`src/rtl/rv32_ibus_pkg.sv`:
```
// -----------------------------------------------------------------------------
// rv32_ibus_pkg
// Shared types and constants for the rv32 instruction-bus responder:
//   - rv32_ibus_state_e : fill controller states (IDLE, FILL, ERR)
//   - RV32_IBUS_NOP     : instruction returned whenever no valid word exists
// -----------------------------------------------------------------------------
package rv32_ibus_pkg;

    typedef enum logic [1:0] {
        IDLE = 2'd0,
        FILL = 2'd1,
        ERR  = 2'd2
    } rv32_ibus_state_e;

    // addi x0, x0, 0
    localparam logic [31:0] RV32_IBUS_NOP = 32'h0000_0013;

endpackage

```
`src/rtl/rv32_ibus_line.sv`:
```
// -----------------------------------------------------------------------------
// rv32_ibus_line
// Single-line instruction store: LINE_WORDS data words, one tag and a valid
// bit, with a combinational tag compare and word select for the fetch port.
//
// Ports:
//   clk, reset_n            clock, asynchronous active-low reset (valid/tag)
//   tag_load, tag_in        capture a new line tag
//   valid_clr, valid_set    invalidate / validate the line (clear wins)
//   word_we, word_idx,
//   word_data               write one word of the line
//   lookup_tag, lookup_idx  fetch address fields to look up
//   hit                     line valid and tag matches
//   lookup_word             stored word at lookup_idx
// -----------------------------------------------------------------------------
module rv32_ibus_line
    import rv32_ibus_pkg::*;
#(
    parameter int LINE_WORDS = 4,
    parameter int OFF_W      = $clog2(LINE_WORDS)
) (
    input  logic              clk,
    input  logic              reset_n,
    input  logic              tag_load,
    input  logic [29-OFF_W:0] tag_in,
    input  logic              valid_clr,
    input  logic              valid_set,
    input  logic              word_we,
    input  logic [OFF_W-1:0]  word_idx,
    input  logic [31:0]       word_data,
    input  logic [29-OFF_W:0] lookup_tag,
    input  logic [OFF_W-1:0]  lookup_idx,
    output logic              hit,
    output logic [31:0]       lookup_word
);

    logic [29-OFF_W:0] tag_q, tag_d;
    logic              valid_q, valid_d;
    logic [31:0]       words_q [LINE_WORDS];

    always_comb begin
        // NOTE: every always_comb output gets a default first so no path can
        // leave it unassigned and infer a latch.
        tag_d   = tag_q;
        valid_d = valid_q;
        if (tag_load) begin
            tag_d = tag_in;
        end
        if (valid_clr) begin
            valid_d = 1'b0;
        end else if (valid_set) begin
            valid_d = 1'b1;
        end
    end

    always_ff @(posedge clk or negedge reset_n) begin
        // NOTE: state flops use non-blocking assignments so every flop samples
        // pre-edge values regardless of statement order.
        if (!reset_n) begin
            tag_q   <= '0;
            valid_q <= 1'b0;
        end else begin
            tag_q   <= tag_d;
            valid_q <= valid_d;
        end
    end

    // NOTE: the data array is deliberately not reset; the valid bit alone
    // guards it, which keeps it mappable onto plain RAM/flops without reset.
    always_ff @(posedge clk) begin
        if (word_we) begin
            words_q[word_idx] <= word_data;
        end
    end

    assign hit         = valid_q && (tag_q == lookup_tag);
    assign lookup_word = words_q[lookup_idx];

endmodule

```
`src/rtl/rv32_ibus_responder.sv`:
```
// -----------------------------------------------------------------------------
// rv32_ibus_responder
// Instruction-bus responder for the fetch stage. Holds one line of LINE_WORDS
// instructions; hits and access faults answer combinationally, misses stall
// the pipeline while the line is filled word by word over a req/ack port.
//
// Configuration macro:
//   RV32_IBUS_WRAP_FILL_EN  defined: fill starts at the requested word and
//                           wraps (critical word first); undefined: fill
//                           always starts at word 0, ascending.
//
// Ports:
//   clk, reset_n               clock, asynchronous active-low reset
//   instr_read_in              fetch read request
//   instr_address_in           fetch byte address
//   flush_in                   invalidate the line (fence.i)
//   instr_read_value_out       instruction word (NOP when none available)
//   instr_fault_out            access fault for the current address
//   instr_stall_out            pipeline stall request
//   mem_req_out, mem_addr_out  backing read request and word address
//   mem_ack_in, mem_rdata_in,
//   mem_err_in                 backing acknowledge, data and bus error
// -----------------------------------------------------------------------------
module rv32_ibus_responder
    import rv32_ibus_pkg::*;
#(
    parameter logic [31:0] BASE_ADDR  = 32'h0000_0000,
    parameter logic [31:0] SIZE_BYTES = 32'h0001_0000,
    parameter int          LINE_WORDS = 4
) (
    input  logic        clk,
    input  logic        reset_n,
    input  logic        instr_read_in,
    input  logic [31:0] instr_address_in,
    input  logic        flush_in,
    output logic [31:0] instr_read_value_out,
    output logic        instr_fault_out,
    output logic        instr_stall_out,
    output logic        mem_req_out,
    output logic [31:0] mem_addr_out,
    input  logic        mem_ack_in,
    input  logic [31:0] mem_rdata_in,
    input  logic        mem_err_in
);

    localparam int OFF_W = $clog2(LINE_WORDS);
    localparam int TAG_W = 30 - OFF_W;

    rv32_ibus_state_e   state_q, state_d;
    logic               drop_q, drop_d;
    logic [OFF_W-1:0]   idx_q, idx_d;
    logic [OFF_W-1:0]   beat_q, beat_d;
    logic               mem_req_q, mem_req_d;
    logic [31:0]        mem_addr_q, mem_addr_d;

    logic [TAG_W-1:0]   req_tag;
    logic [OFF_W-1:0]   req_off;
    logic [OFF_W-1:0]   start_idx;
    logic [OFF_W-1:0]   idx_nxt;
    logic               addr_fault;
    logic               miss;
    logic               line_hit;
    logic [31:0]        line_word;
    logic               tag_load, valid_clr, valid_set, word_we;

    assign req_tag = instr_address_in[31:OFF_W+2];
    assign req_off = instr_address_in[OFF_W+1:2];
    assign idx_nxt = idx_q + 1'b1;

`ifdef RV32_IBUS_WRAP_FILL_EN
    assign start_idx = req_off;
`else
    assign start_idx = '0;
`endif

    // The unsigned difference makes any address below BASE_ADDR wrap to a
    // huge offset; the explicit lower-bound compare is kept for clarity.
    assign addr_fault = (instr_address_in[1:0] != 2'b00)
                     || (instr_address_in < BASE_ADDR)
                     || ((instr_address_in - BASE_ADDR) >= SIZE_BYTES);

    assign miss = instr_read_in && !line_hit && !addr_fault;

    rv32_ibus_line #(
        .LINE_WORDS (LINE_WORDS),
        .OFF_W      (OFF_W)
    ) u_line (
        .clk         (clk),
        .reset_n     (reset_n),
        .tag_load    (tag_load),
        .tag_in      (req_tag),
        .valid_clr   (valid_clr),
        .valid_set   (valid_set),
        .word_we     (word_we),
        .word_idx    (idx_q),
        .word_data   (mem_rdata_in),
        .lookup_tag  (req_tag),
        .lookup_idx  (req_off),
        .hit         (line_hit),
        .lookup_word (line_word)
    );

    always_comb begin
        state_d    = state_q;
        drop_d     = drop_q;
        idx_d      = idx_q;
        beat_d     = beat_q;
        mem_req_d  = mem_req_q;
        mem_addr_d = mem_addr_q;
        tag_load   = 1'b0;
        valid_clr  = 1'b0;
        valid_set  = 1'b0;
        word_we    = 1'b0;

        unique case (state_q)
            IDLE: begin
                if (miss) begin
                    state_d    = FILL;
                    drop_d     = 1'b0;
                    tag_load   = 1'b1;
                    valid_clr  = 1'b1;
                    idx_d      = start_idx;
                    beat_d     = '0;
                    mem_req_d  = 1'b1;
                    mem_addr_d = {req_tag, start_idx, 2'b00};
                end else if (flush_in) begin
                    valid_clr = 1'b1;
                end
            end

            FILL: begin
                if (flush_in) begin
                    drop_d = 1'b1;
                end
                if (mem_ack_in) begin
                    if (mem_err_in) begin
                        state_d   = ERR;
                        valid_clr = 1'b1;
                        mem_req_d = 1'b0;
                    end else begin
                        word_we = 1'b1;
                        if (beat_q == OFF_W'(LINE_WORDS - 1)) begin
                            // A flush landing on the final beat must also
                            // keep the freshly filled line invalid.
                            state_d   = IDLE;
                            drop_d    = 1'b0;
                            valid_set = !(drop_q || flush_in);
                            mem_req_d = 1'b0;
                        end else begin
                            idx_d      = idx_nxt;
                            beat_d     = beat_q + 1'b1;
                            mem_addr_d = {mem_addr_q[31:OFF_W+2], idx_nxt, 2'b00};
                        end
                    end
                end
            end

            ERR: begin
                state_d = IDLE;
                drop_d  = 1'b0;
            end

            default: begin
                state_d = IDLE;
            end
        endcase
    end

    always_ff @(posedge clk or negedge reset_n) begin
        if (!reset_n) begin
            state_q    <= IDLE;
            drop_q     <= 1'b0;
            idx_q      <= '0;
            beat_q     <= '0;
            mem_req_q  <= 1'b0;
            mem_addr_q <= '0;
        end else begin
            state_q    <= state_d;
            drop_q     <= drop_d;
            idx_q      <= idx_d;
            beat_q     <= beat_d;
            mem_req_q  <= mem_req_d;
            mem_addr_q <= mem_addr_d;
        end
    end

    // Fetch-side outputs are forced quiet while reset is asserted.
    assign instr_fault_out = reset_n && (addr_fault || (state_q == ERR));
    assign instr_stall_out = reset_n && ((state_q == FILL) || ((state_q == IDLE) && miss));
    assign instr_read_value_out =
        (reset_n && !addr_fault && (state_q == IDLE) && line_hit) ? line_word : RV32_IBUS_NOP;

    assign mem_req_out  = mem_req_q;
    assign mem_addr_out = mem_addr_q;

endmodule

```
`config.mk`:
```
export PLATFORM = asap7
export DESIGN_NAME = rv32_ibus_responder
export DESIGN_NICKNAME = d
export VERILOG_FILES = /design/src/rtl/rv32_ibus_pkg.sv /design/src/rtl/rv32_ibus_line.sv /design/src/rtl/rv32_ibus_responder.sv
export SDC_FILE = /design/constraint.sdc
export NUM_CORES = 1
export LEC_CHECK = 0
export BUFFER_PORTS_ARGS = -buffer_cell BUFx3_ASAP7_75t_R
export CAP_MARGIN = 0
export CORE_ASPECT_RATIO = 1.5
export CORE_MARGIN = 1
export CORE_UTILIZATION = 60
export CORNER = BC
export CTS_CLUSTER_DIAMETER = 50
export CTS_CLUSTER_SIZE = 20
export DETAILED_ROUTE_END_ITERATION = 16
export PLACE_DENSITY = 0.94
export SLEW_MARGIN = 25
export SYNTH_ARGS = -nofsm -noshare
export SYNTH_HDL_FRONTEND = slang
export SYNTH_HIERARCHICAL = 1
export SYNTH_MINIMUM_KEEP_SIZE = 0
export SYNTH_SLANG_ARGS = --single-unit
```
`constraint.sdc`:
```
# times in ps, capacitances in fF
create_clock -name clk -period 608 [get_ports clk]
set_input_delay 30.4 -clock clk [delete_from_list [all_inputs] [get_ports clk]]
set_output_delay 30.4 -clock clk [all_outputs]
set_load 2 [all_outputs]
```
==> insert_results.sql, run 1 <==
INSERT INTO impl_metrics (metric_group, metric, value, unit) VALUES
('placed_design', 'place_ws', '267', 'ps'),
('hold_path', 'startpoint_of_the_worst_hold_path', 'instr_address_in[23]', ''),
('clocking', 'cts_inserted_buffers', '17', ''),
('synthesis', 'synth.area.top_cells', 'DFFHQNx1, DFFASRHQNx1, NOR2x1', ''),
('clocking', 'clk-insertion-delay-late', '64', 'ps'),
('setup_path', 'setup.worst_path.end_class', 'output port', ''),
('clocking', 'post-cts-setup-buffers', '0', ''),
('clocking', 'htreeDepth', '4', ''),
('synthesis', 'asyncSetResetFlopFracSynth', '33.7', '%'),
('sta', 'grt_setup_unrepaired', 'no', ''),
('floorplanning', 'core', '225', 'sq um'),
('synthesis', 'synth_top_cell_by_area', 'DFFHQNx1', ''),
('detailed_routing', 'wirelength', '2630', 'microns'),
('placed_design', 'place.gp.congestion', '0.534', ''),
('sta', 'postLayoutSetupSlackWorst', '198', 'ps'),
('synthesis', 'synth_ff_type', 'DFFHQNx1', ''),
('setup_path', 'timing.critical_path.required', '578', 'ps'),
('synthesis', 'syn_area_cell', '0.134', 'sq um'),
('hold_path', 'holdCritPathClass', 'in -> reg', ''),
('sta', 'fin_crit', '410', 'ps'),
('layout', 'layout-area-overhead-vs-synth', '21.2', '%'),
('run_status', 'outcome', 'finished, final reports clean', ''),
('hold_path', 'whs_path_depth', '4', ''),
('power', 'finalPower', '1150', 'uW'),
('setup_path', 'timing.critical_path.fanout_max', '32', ''),
('floorplanning', 'die_height', '20.5', 'microns'),
('layout', 'nNetsFinal', '1379', ''),
('sta', 'fmaxAchievable', '2.44', 'GHz'),
('global_routing', 'total_routing_resource_utilization_after_global_routing', '10.9', '%'),
('synthesis', 'synth.ff_latch_count', '193', ''),
('detailed_routing', 'drtAntennaViolNets', '0', ''),
('global_routing', 'grt_max_degree', '88', ''),
('detailed_routing', 'num_vias', '9557', ''),
('synthesis', 'yosys.area.top_type_share', '27.3', '%'),
('clocking', 'cts_tree', 'done', ''),
('synthesis', 'synth_commonest_cells', 'NOR2x1, AO21x1, DFFHQNx1', ''),
('global_routing', 'number_of_global_route_vias_before_repair', '8824', ''),
('detailed_routing', 'count_of_routing_violations_after_the_opening_detailed_route_iteration', '291', ''),
('floorplanning', 'ios', '137', ''),
('power', 'p_leak', '0.105', 'uW'),
('detailed_routing', 'vias_per_cell', '6.55', ''),
('synthesis', 'yosys_warnings', '33', ''),
('placed_design', 'place_hpwl', '1620', 'microns'),
('floorplanning', 'placement_rows', '68', ''),
('synthesis', 'post_synthesis_sequential_area_ratio', '45.3', '%'),
('clocking', 'cts.clk_slew.worst_paths', '14', 'ps'),
('sta', 'timing.final.max_slew_violations', '0', ''),
('layout', 'drive_above_1_share', '38.9', '%'),
('run', 'max_capacitance_violation_count', '0', ''),
('floorplanning', 'floorplan.initialDensity', '60.8', '%'),
('sta', 'final_hold_viol_count', '0', ''),
('clocking', 'ctsLongestPathBuffers', '2', ''),
('setup_path', 'reg2regPathDepth', '10', ''),
('layout', 'postLayoutCoreUtil', '73.7', '%'),
('synthesis', 'yosys.cell_types.count', '39', ''),
('global_routing', 'global_route_wire_length_before_repair', '4180', 'microns'),
('clocking', 'clock_tree.root_cell', 'BUFx4', ''),
('power', 'irDropWorstVdd', '0.00246', 'V'),
('sta', 'setup_tns', '0', 'ps'),
('global_routing', 'grt_overflow', '0', ''),
('setup_path', 'rr_endpoint', 'u_line/tag_q[8]', ''),
('floorplanning', 'die_area', '294', 'sq um'),
('placed_design', 'port_buffers', '134', ''),
('synthesis', 'netlist_instances', '1022', ''),
('sta', 'slew_headroom', '29.7', '%'),
('detailed_routing', 'route.detailed.wl_per_inst', '1.80', 'microns'),
('sta', 'min_period_over_period', '67.5', '%'),
('setup_path', 'path_class', 'reg -> out', ''),
('setup_path', 'crit_arrival', '380', 'ps'),
('hold_path', 'holdPathEnd', 'u_line/tag_q[19]', ''),
('detailed_routing', 'firstDrtPassIters', '4', ''),
('setup_path', 'crit-reg2reg-launch', 'u_line/tag_q[7]', ''),
('power', 'powerDensity', '6910', 'nW/um^2'),
('setup_path', 'worst_setup_slack_for_register_to_register_paths', '257', 'ps'),
('setup_path', 'timing.critical_path.from_type', 'flip-flop', ''),
('clocking', 'tritoncts_num_sinks', '193', ''),
('sta', 'worst-slew-pin-transition', '225', 'ps'),
('sta', 'clock-skew-final', '4.19', 'ps'),
('synthesis', 'post_synth_instance_area', '137', 'sq um'),
('synthesis', 'synthMostInstantiatedCell', 'NOR2x1', ''),
('sta', 'number_of_setup_violations_in_the_final_report', '0', ''),
('detailed_routing', 'remaining_drc_errors', '0', ''),
('layout', 'diodes', '0', ''),
('floorplanning', 'die_w', '14.3', 'microns');
[power by group]
group	internal [uW]	leakage, uW	total (uW)	switching [uW]
logic	99.5	0.0748	172	72.0
registers	485	0.0241	512	27.1
clock network	279	0.00609	463	184
total	863	0.105	1150	283
[registers in the layout, indices dropped and copies added, names as in the netlist]
name            cells
beat_q              2
state_q             2
idx_q               1
mem_addr_out       29
drop_q              1
u_line/valid_q      1
u_line/words_q    128
u_line/tag_q       28
mem_req_out         1
[routing by layer]
metal	global-route usage, %	vias to the layer above	routed length [microns]
M1	-	3788	-
M2	21.8	5080	882
M3	24.3	593	1410
M4	3.57	96	242
M5	3.26	0	96
M6	0	0	0
M7	0	-	0
[metrics by stage]
stage               cell area [sq um]  hold slack (ps)  instances
floorplan                         140             13.5       1086
global placement                  147             45.0       1291
detailed placement                147             45.1       1291
CTS                               163             1.30       1449
global route                      166             1.08       1458
finish                            166             4.16       1458
[cell usage in the layout (no fill, tap or decap), types with 3 or more instances in the layout]
cell type / n
NOR2x1: 194
AO21x1: 141
BUFx3: 136
BUFx2: 128
DFFHQNx1: 128
INVx1: 111
AO21x2: 85
DFFASRHQNx1: 65
TIEHIx1: 65
AND2x2: 50
NAND2x1: 44
OA211x2: 36
OA21x2: 17
OR3x1: 16
BUFx10: 16
AND4x1: 12
XOR2x1: 11
BUFx16f: 8
OR4x1: 6
OR2x2: 5
AND3x1: 5
BUFx24: 4
XOR2x2: 4
AND3x2: 4
BUFx4f: 3
OA22x2: 3
[final cells by class]
class	instances	area [sq um]
flip-flops and latches	193	62.0
clock buffers	27	5.89
repair buffers	271	23.7
well taps	136	3.97
fillers	935	59.2
multi-input cells	646	61.5
inverters	113	4.97
tie cells	67	2.93
clock inverters	5	0.948
[worst max path at each step]
stage / startpoint / endpoint / slack (ps) / cells after the start
final: u_line/tag_q[1] / instr_read_value_out[27] / 198 / 8
after global routing: u_line/tag_q[27] / instr_read_value_out[27] / 182 / 8
after CTS: u_line/tag_q[27] / instr_read_value_out[27] / 196 / 8
after detailed placement: u_line/tag_q[27] / instr_read_value_out[27] / 267 / 8
after global placement: u_line/tag_q[5] / instr_read_value_out[28] / 270 / 8
after floorplan: u_line/tag_q[7] / u_line/tag_q[7] / 344 / 11
[critical path: stages (launching register included)]
cell	delay (ps)
DFFASRHQNx1	51
AOI22x1	16
AND4x1	25
AND4x1	24
AND4x2	32
AND4x1	23
AND3x1	76
AND2x2	32
BUFx3	14
[cells by family after synthesis]
logic type                after synthesis  share of synthesized area, %
buffers and inverters                 180                          9.71
DFF                                   193                          45.3
other                                   3                        0.0959
AOI/OAI and AO/OA                     288                          20.7
xor gates and xnor gates               15                          1.87
and+or+nand+nor                       343                          22.4
[what timing repair did]
| item | 4_1_cts | 5_1_grt |
|---|---|---|
| endpoints found under the hold margin | 213 | 1 |
| gates resized for setup | 0 | 0 |
| setup endpoints to repair | 0 | 0 |
| hold buffers | 126 | 1 |
Power figures use the tool's default switching activity.
==> run 2, diff against run 1 <==
CORE_UTILIZATION = 53   (was 60)
PLACE_DENSITY = 0.88   (was 0.94)
clock period = 350 ps   (was 608 ps; I/O delays follow)
==> insert_results.sql, run 2 (synthesis results as in run 1) <==
INSERT INTO impl_metrics (metric_group, metric, value, unit) VALUES
('clocking', 'tritoncts_num_sinks', '193', ''),
('run_status', 'outcome', 'finished, final reports clean', ''),
('setup_path', 'critPathMaxStageDelay', '48', 'ps'),
('setup_path', 'setup.worst_path.end_class', 'output port', ''),
('detailed_routing', 'remaining_drc_errors', '0', ''),
('detailed_routing', 'route.detailed.wl_per_inst', '1.89', 'microns'),
('power', 'power_report.internal_total', '1490', 'uW'),
('global_routing', 'grt_overflow', '0', ''),
('run', 'max_capacitance_violation_count', '0', ''),
('sta', 'number_of_setup_violations_in_the_final_report', '0', ''),
('power', 'power.combinational.fraction', '16.9', '%'),
('power', 'p_leak', '0.112', 'uW'),
('sta', 'fin_crit', '343', 'ps'),
('layout', 'layout_common_cells', 'BUFx2, NOR2x1, BUFx3, AO21x1, DFFHQNx1', ''),
('detailed_routing', 'num_vias', '10300', ''),
('detailed_routing', 'drtAntennaViolNets', '0', ''),
('setup_path', 'buf_inv_stages_crit_path', '2', ''),
('setup_path', 'timing.critical_path.from_type', 'flip-flop', ''),
('floorplanning', 'die_height', '21.7', 'microns'),
('sta', 'final_hold_viol_count', '0', ''),
('detailed_routing', 'wirelength', '2980', 'microns'),
('global_routing', 'grt_max_degree', '67', ''),
('floorplanning', 'core', '254', 'sq um'),
('power', 'p_switching', '511', 'uW'),
('power', 'irDropWorstVdd', '0.00399', 'V'),
('clocking', 'cts.clk_slew.worst_paths', '18', 'ps'),
('clocking', 'ctsLongestPathBuffers', '2', ''),
('setup_path', 'sequence_of_cells_on_the_critical_path', 'XOR2x2, OA211x2, AND4x1, AND4x2, AND4x1, AND3x4, BUFx12f, AND2x4, BUFx3', ''),
('placed_design', 'port_buffers', '134', ''),
('setup_path', 'cp_common_cell', 'AND4x1', ''),
('setup_path', 'path_class', 'reg -> out', ''),
('floorplanning', 'die_w', '15.1', 'microns'),
('sta', 'slew_headroom', '49.4', '%'),
('global_routing', 'number_of_global_route_vias_before_repair', '9504', ''),
('layout', 'layout_commonest_cell', 'BUFx2', ''),
('layout', 'drive_above_1_share', '43.9', '%'),
('layout', 'diodes', '0', ''),
('setup_path', 'critical_path.startpoint', 'u_line/tag_q[22]', ''),
('sta', 'clock-skew-final', '6.21', 'ps'),
('power', 'pwr-share-clk', '38.8', '%'),
('layout', 'layout-area-overhead-vs-synth', '27.2', '%'),
('sta', 'timing.final.max_slew_violations', '0', ''),
('power', 'finalPower', '2000', 'uW'),
('power', 'powerDensity', '11500', 'nW/um^2'),
('placed_design', 'place_hpwl', '1710', 'microns'),
('layout', 'registers.top_by_ff_count', 'u_line/words_q', ''),
('setup_path', 'cp_slowest_cell', 'DFFASRHQNx1', ''),
('floorplanning', 'die_area', '328', 'sq um'),
('sta', 'setup_tns', '0', 'ps'),
('setup_path', 'crit-reg2reg-launch', 'u_line/tag_q[7]', ''),
('hold_path', 'holdCritPathClass', 'in -> async', ''),
('detailed_routing', 'vias_per_cell', '6.48', ''),
('floorplanning', 'floorplan.initialDensity', '53.9', '%'),
('clocking', 'htreeDepth', '4', ''),
('power', 'power.share.sequential', '44.3', '%'),
('setup_path', 'timing.critical_path.required', '333', 'ps'),
('clocking', 'clock_tree.root_cell', 'BUFx4', ''),
('layout', 'nNetsFinal', '1496', ''),
('clocking', 'cts_inserted_buffers', '17', ''),
('sta', 'fmaxAchievable', '2.91', 'GHz'),
('floorplanning', 'ios', '137', ''),
('detailed_routing', 'count_of_routing_violations_after_the_opening_detailed_route_iteration', '318', ''),
('layout', 'largest_register_ff_count', '128', ''),
('clocking', 'cts_tree', 'done', ''),
('layout', 'fillers', '1064', ''),
('setup_path', 'timing.critical_path.fanout_max', '16', ''),
('placed_design', 'place.gp.congestion', '0.547', ''),
('sta', 'min_period_over_period', '98.0', '%'),
('layout', 'stdcell_area', '174', 'sq um'),
('setup_path', 'worst_setup_slack_for_register_to_register_paths', '27', 'ps'),
('setup_path', 'cpLargestDelayFamily', 'simple AND/OR/NAND/NOR gates', ''),
('setup_path', 'crit_arrival', '326', 'ps'),
('floorplanning', 'placement_rows', '72', ''),
('global_routing', 'total_routing_resource_utilization_after_global_routing', '10.8', '%'),
('power', 'power.share.switching', '25.5', '%'),
('placed_design', 'place_ws', '68.4', 'ps'),
('global_routing', 'global_route_wire_length_before_repair', '4590', 'microns'),
('sta', 'worst-slew-pin-transition', '162', 'ps'),
('detailed_routing', 'firstDrtPassIters', '4', ''),
('placed_design', 'dpl_cell_area', '149', 'sq um'),
('sta', 'postLayoutSetupSlackWorst', '6.89', 'ps'),
('clocking', 'clk-insertion-delay-late', '67', 'ps');
## run 2: cell types whose count changed in the layout (fill, tap and decap cells not counted), sizes merged
cell	previous run	this run
INV	116	117
BUF	298	413
## run 2: final cells by class
cell class                      count  area (sq um)  share of cell area, %
Multi-Input combinational cell    646          62.5                   35.9
Sequential cell                   193          62.0                   35.6
Timing Repair Buffer              388          31.1                   17.9
Clock buffer                       25          5.45                   3.13
Inverter                          113          4.97                   2.85
Tap cell                          144          4.20                   2.41
Tie cell                           67          2.93                   1.68
Clock inverter                      6          1.02                  0.586
## run 2: worst paths after layout
check,cells past startpoint,end
worst max-delay path,9,instr_read_value_out[30]
worst min-delay path,3,u_line/tag_q[5]
worst max register to register,13,u_line/tag_q[4]
worst min register to register,2,mem_addr_out[29]
max in group asynchronous,3,mem_addr_out[27]
min in group clk,5,u_line/words_q[3][2]
## run 2: layer usage
layer  vias up  wire length, microns  track usage (%)
M3         734                  1580             23.6
M4         108                   302             3.36
M7           -                     0                0
M6           0                     0                0
M2        5383                   983             22.0
M5           0                   118             3.39
M1        4025                     -                -
## run 2: tightest hold or removal path: cells and delay by family
family	cells	cell delay, ps
buffers and inverters	3	77
## run 2: stage by stage
stage | util (%) | instances | hold slack (ps)
detailed placement | 58.6 | 1311 | 32.9
finish | 68.6 | 1582 | 0.753
global route | 68.6 | 1582 | -0.00869
global placement | 58.6 | 1311 | 32.3
CTS | 67.6 | 1566 | 0.150
floorplan | - | 1086 | 0.597
## run 2: repair_timing
| action | CTS | global route |
|---|---|---|
| gates cloned | 0 | 1 |
| hold buffers | 224 | 11 |
| setup buffers | 0 | 4 |
| gates resized for setup | 1 | 22 |
| hold endpoints to repair | 220 | 11 |
| pin swaps | 0 | 13 |
| endpoints found under the setup margin | 15 | 29 |
## run 2: power by group through the flow
| stage | clock network, uW | logic, uW | registers (uW) |
|---|---|---|---|
| 4_1_cts | 778 | 329 | 890 |
| 6_report | 778 | 338 | 889 |
| 3_3_place_gp | 0 | 260 | 912 |
| 5_1_grt | 806 | 352 | 892 |
| 2_1_floorplan | 0 | 206 | 909 |
| 3_5_place_dp | 0 | 263 | 913 |
==> run 3, diff against run 2 <==
ABC_AREA = 1   (was unset)
HOLD_SLACK_MARGIN = 12.0   (was unset)
==> insert_results.sql, run 3 <==
INSERT INTO impl_metrics (metric_group, metric, value, unit) VALUES
('placed_design', 'port_buffers', '134', ''),
('sta', 'final_hold_viol_count', '0', ''),
('clocking', 'clock_tree.root_cell', 'BUFx4', ''),
('detailed_routing', 'route.detailed.wl_per_inst', '2.02', 'microns'),
('layout', 'largest_register_ff_count', '128', ''),
('layout', 'layout_common_cells', 'BUFx2, NAND2x1, AO21x1, BUFx3, OA21x2', ''),
('power', 'p_leak', '0.115', 'uW'),
('floorplanning', 'die_w', '15.1', 'microns'),
('synthesis', 'synth_commonest_cells', 'NAND2x1, AO21x1, OA21x2', ''),
('global_routing', 'global_route_wire_length_before_repair', '5030', 'microns'),
('setup_path', 'sequence_of_cells_on_the_critical_path', 'NAND2x1, OAI21x1, NOR2x1, NAND2x1, NOR2x1, NAND2x1, NOR2x1, AND3x1, BUFx3, AND3x1, BUFx3', ''),
('sta', 'number_of_setup_violations_in_the_final_report', '0', ''),
('synthesis', 'synth.area.top_cells', 'DFFHQNx1, DFFASRHQNx1, NAND2x1', ''),
('synthesis', 'yosys.area_share.xor_xnor', '0.938', '%'),
('clocking', 'ctsLongestPathBuffers', '2', ''),
('placed_design', 'place.gp.congestion', '0.560', ''),
('power', 'powerDensity', '10200', 'nW/um^2'),
('placed_design', 'place_hpwl', '1760', 'microns'),
('clocking', 'htreeDepth', '4', ''),
('detailed_routing', 'wirelength', '3360', 'microns'),
('clocking', 'cts_repair_resized_insts', '0', ''),
('detailed_routing', 'remaining_drc_errors', '0', ''),
('clocking', 'cts_tree', 'done', ''),
('sta', 'worst-slew-pin-transition', '210', 'ps'),
('synthesis', 'synth_ff_type', 'DFFHQNx1', ''),
('setup_path', 'setup.worst_path.end_class', 'output port', ''),
('global_routing', 'grt_max_degree', '65', ''),
('setup_path', 'crit_arrival', '315', 'ps'),
('sta', 'timing.final.max_slew_violations', '0', ''),
('detailed_routing', 'num_vias', '11100', ''),
('layout', 'layout_commonest_cell', 'BUFx2', ''),
('synthesis', 'netlist_instances', '1020', ''),
('synthesis', 'largest_family_of_logic_cells_by_synthesized_area', 'simple AND/OR/NAND/NOR gates', ''),
('setup_path', 'worst_setup_slack_for_register_to_register_paths', '27', 'ps'),
('synthesis', 'yosys.cell_types.count', '34', ''),
('synthesis', 'synth.ff_latch_count', '193', ''),
('detailed_routing', 'vias_per_cell', '6.69', ''),
('sta', 'grt_setup_unrepaired', 'no', ''),
('synthesis', 'synthMostInstantiatedCell', 'NAND2x1', ''),
('synthesis', 'synth_compound_area_share', '23.0', '%'),
('detailed_routing', 'count_of_routing_violations_after_the_opening_detailed_route_iteration', '294', ''),
('layout', 'drive_above_1_share', '44.6', '%'),
('setup_path', 'timing.critical_path.from_type', 'flip-flop', ''),
('setup_path', 'crit-reg2reg-launch', 'u_line/tag_q[1]', ''),
('layout', 'multi_input_area', '65.8', 'sq um'),
('layout', 'nNetsFinal', '1574', ''),
('setup_path', 'buf_inv_stages_crit_path', '2', ''),
('synthesis', 'yosys_warnings', '33', ''),
('clocking', 'cts_inserted_buffers', '17', ''),
('setup_path', 'timing.critical_path.required', '333', 'ps'),
('sta', 'setup_tns', '0', 'ps'),
('placed_design', 'place_ws', '75.4', 'ps'),
('power', 'irDropWorstVdd', '0.00493', 'V'),
('run', 'max_capacitance_violation_count', '0', ''),
('layout', 'seq_area', '62.0', 'sq um'),
('layout', 'registers.top_by_ff_count', 'u_line/words_q', ''),
('clocking', 'post-cts-setup-buffers', '0', ''),
('sta', 'slew_headroom', '34.4', '%'),
('layout', 'fillers', '1033', ''),
('layout', 'stdcell_area', '181', 'sq um'),
('sta', 'postLayoutSetupSlackWorst', '17.8', 'ps'),
('setup_path', 'critPathMaxStageDelay', '55', 'ps'),
('setup_path', 'cpLargestDelayFamily', 'simple AND/OR/NAND/NOR gates', ''),
('layout', 'layout-area-overhead-vs-synth', '32.7', '%'),
('detailed_routing', 'detailroute.wirelength.m3', '1800', 'microns'),
('synthesis', 'post_synth_instance_area', '137', 'sq um'),
('sta', 'clock-skew-final', '4.99', 'ps'),
('detailed_routing', 'drtAntennaViolNets', '0', ''),
('synthesis', 'yosys.area.top_type_share', '27.3', '%'),
('synthesis', 'synth-adder-area-share', '0', '%'),
('setup_path', 'critical_path.startpoint', 'u_line/tag_q[1]', ''),
('hold_path', 'holdCritPathClass', 'in -> reg', ''),
('floorplanning', 'ios', '137', ''),
('detailed_routing', 'firstDrtPassIters', '4', ''),
('setup_path', 'cp_slowest_cell', 'DFFASRHQNx1', ''),
('placed_design', 'post-place-cells', '1311', ''),
('layout', 'diodes', '0', ''),
('clocking', 'cts.clk_slew.worst_paths', '17', 'ps'),
('synthesis', 'synth_simple_gate_area_share', '24.2', '%'),
('synthesis', 'synth_top_cell_by_area', 'DFFHQNx1', ''),
('layout', 'final-instance-count-excl-fill', '1661', ''),
('global_routing', 'total_routing_resource_utilization_after_global_routing', '11.7', '%'),
('synthesis', 'post_synthesis_sequential_area_ratio', '45.3', '%'),
('setup_path', 'path_class', 'reg -> out', ''),
('sta', 'fin_crit', '332', 'ps'),
('setup_path', 'rr_endpoint', 'mem_addr_out[7]', ''),
('floorplanning', 'die_height', '21.7', 'microns'),
('placed_design', 'dpl_cell_area', '151', 'sq um'),
('global_routing', 'number_of_global_route_vias_before_repair', '10300', ''),
('floorplanning', 'floorplan.initialDensity', '53.8', '%'),
('clocking', 'tritoncts_num_sinks', '193', ''),
('floorplanning', 'core', '254', 'sq um'),
('floorplanning', 'die_area', '328', 'sq um'),
('detailed_routing', 'wirelength_m2', '1030', 'microns'),
('synthesis', 'syn_area_cell', '0.134', 'sq um'),
('clocking', 'clk-insertion-delay-late', '66', 'ps'),
('hold_path', 'whs_path_depth', '6', ''),
('setup_path', 'path_depth', '11', ''),
('global_routing', 'grt_overflow', '0', ''),
('setup_path', 'critical_path.endpoint', 'instr_read_value_out[28]', ''),
('floorplanning', 'placement_rows', '72', ''),
('clocking', 'holdBufCountCts', '270', ''),
('sta', 'fmaxAchievable', '3.01', 'GHz'),
('run_status', 'outcome', 'finished, final reports clean', ''),
('setup_path', 'timing.critical_path.fanout_max', '32', ''),
('detailed_routing', 'dr_wl_m4', '395', 'microns'),
('setup_path', 'reg2regPathDepth', '15', ''),
('sta', 'min_period_over_period', '94.9', '%'),
('synthesis', 'asyncSetResetFlopFracSynth', '33.7', '%');
-- run 3: changes by cell type after synthesis, moves of 30 or more --
cell / before / now
AND2x2: 50 / 16
AND3x1: 6 / 36
AO21x2: 85 / 0
INVx1: 111 / 63
NAND2x1: 44 / 214
NOR2x1: 194 / 68
OA211x2: 36 / 1
OA21x2: 17 / 132
-- run 3: metrics by stage --
step | total power (uW) | util (%) | hold slack, ps
final | 1850 | 71.4 | 15.2
after global routing | 1890 | 71.4 | 11.7
after CTS | 1830 | 70.0 | -31.1
after detailed placement | 1040 | 59.5 | 21.7
after global placement | 1040 | 59.5 | 21.7
after floorplan | 986 | - | 0.597
-- run 3: per-layer routing --
metal  up-vias  track usage [%]  share of wire (%)
M7           -                0                  0
M2        5835             23.8                 31
M1        4213                -                  -
M5           2             3.82                3.9
M6           0                0                  0
M3         954             25.2                 54
M4         112             3.91                 12
-- run 3: cells by family (layout without fill, tap and decap cells) --
kind of cell,after synthesis,after routing
XOR/XNOR,8,8
other,3,67
flip-flops,193,193
AO/OA/AOI/OAI,325,325
AND/OR/NAND/NOR,360,360
buffers and inverters,131,564
-- run 3: worst min path at each step --
stage / slack, ps / startpoint / endpoint
6_report: 15 / instr_address_in[22] / u_line/tag_q[18]
5_1_grt: 12 / instr_address_in[17] / u_line/tag_q[13]
4_1_cts: -31 / mem_rdata_in[23] / u_line/words_q[3][23]
3_5_place_dp: 22 / reset_n / mem_addr_out[15]
3_3_place_gp: 22 / reset_n / mem_addr_out[15]
2_1_floorplan: 0.6 / reset_n / beat_q[0]
-- run 3: worst min-delay path: cells and delay by family --
| family | cells | cell delay [ps] |
|---|---|---|
| compound gates | 1 | 13 |
| buf+inv | 5 | 63 |
-- run 3: power by group --
part	internal [uW]	leakage [uW]	switching [uW]
clock	383	0.00550	369
combinational	157	0.0863	123
sequential	794	0.0236	22.9
total	1330	0.115	516
-- run 3: area by class of cell --
type,instances,area share (%)
Tie cell,67,1.62
Timing Repair Buffer,465,20.1
Sequential cell,193,34.2
Clock inverter,13,1.61
Multi-Input combinational cell,693,36.3
Tap cell,144,2.31
Clock buffer,19,2.34
Inverter,67,1.66
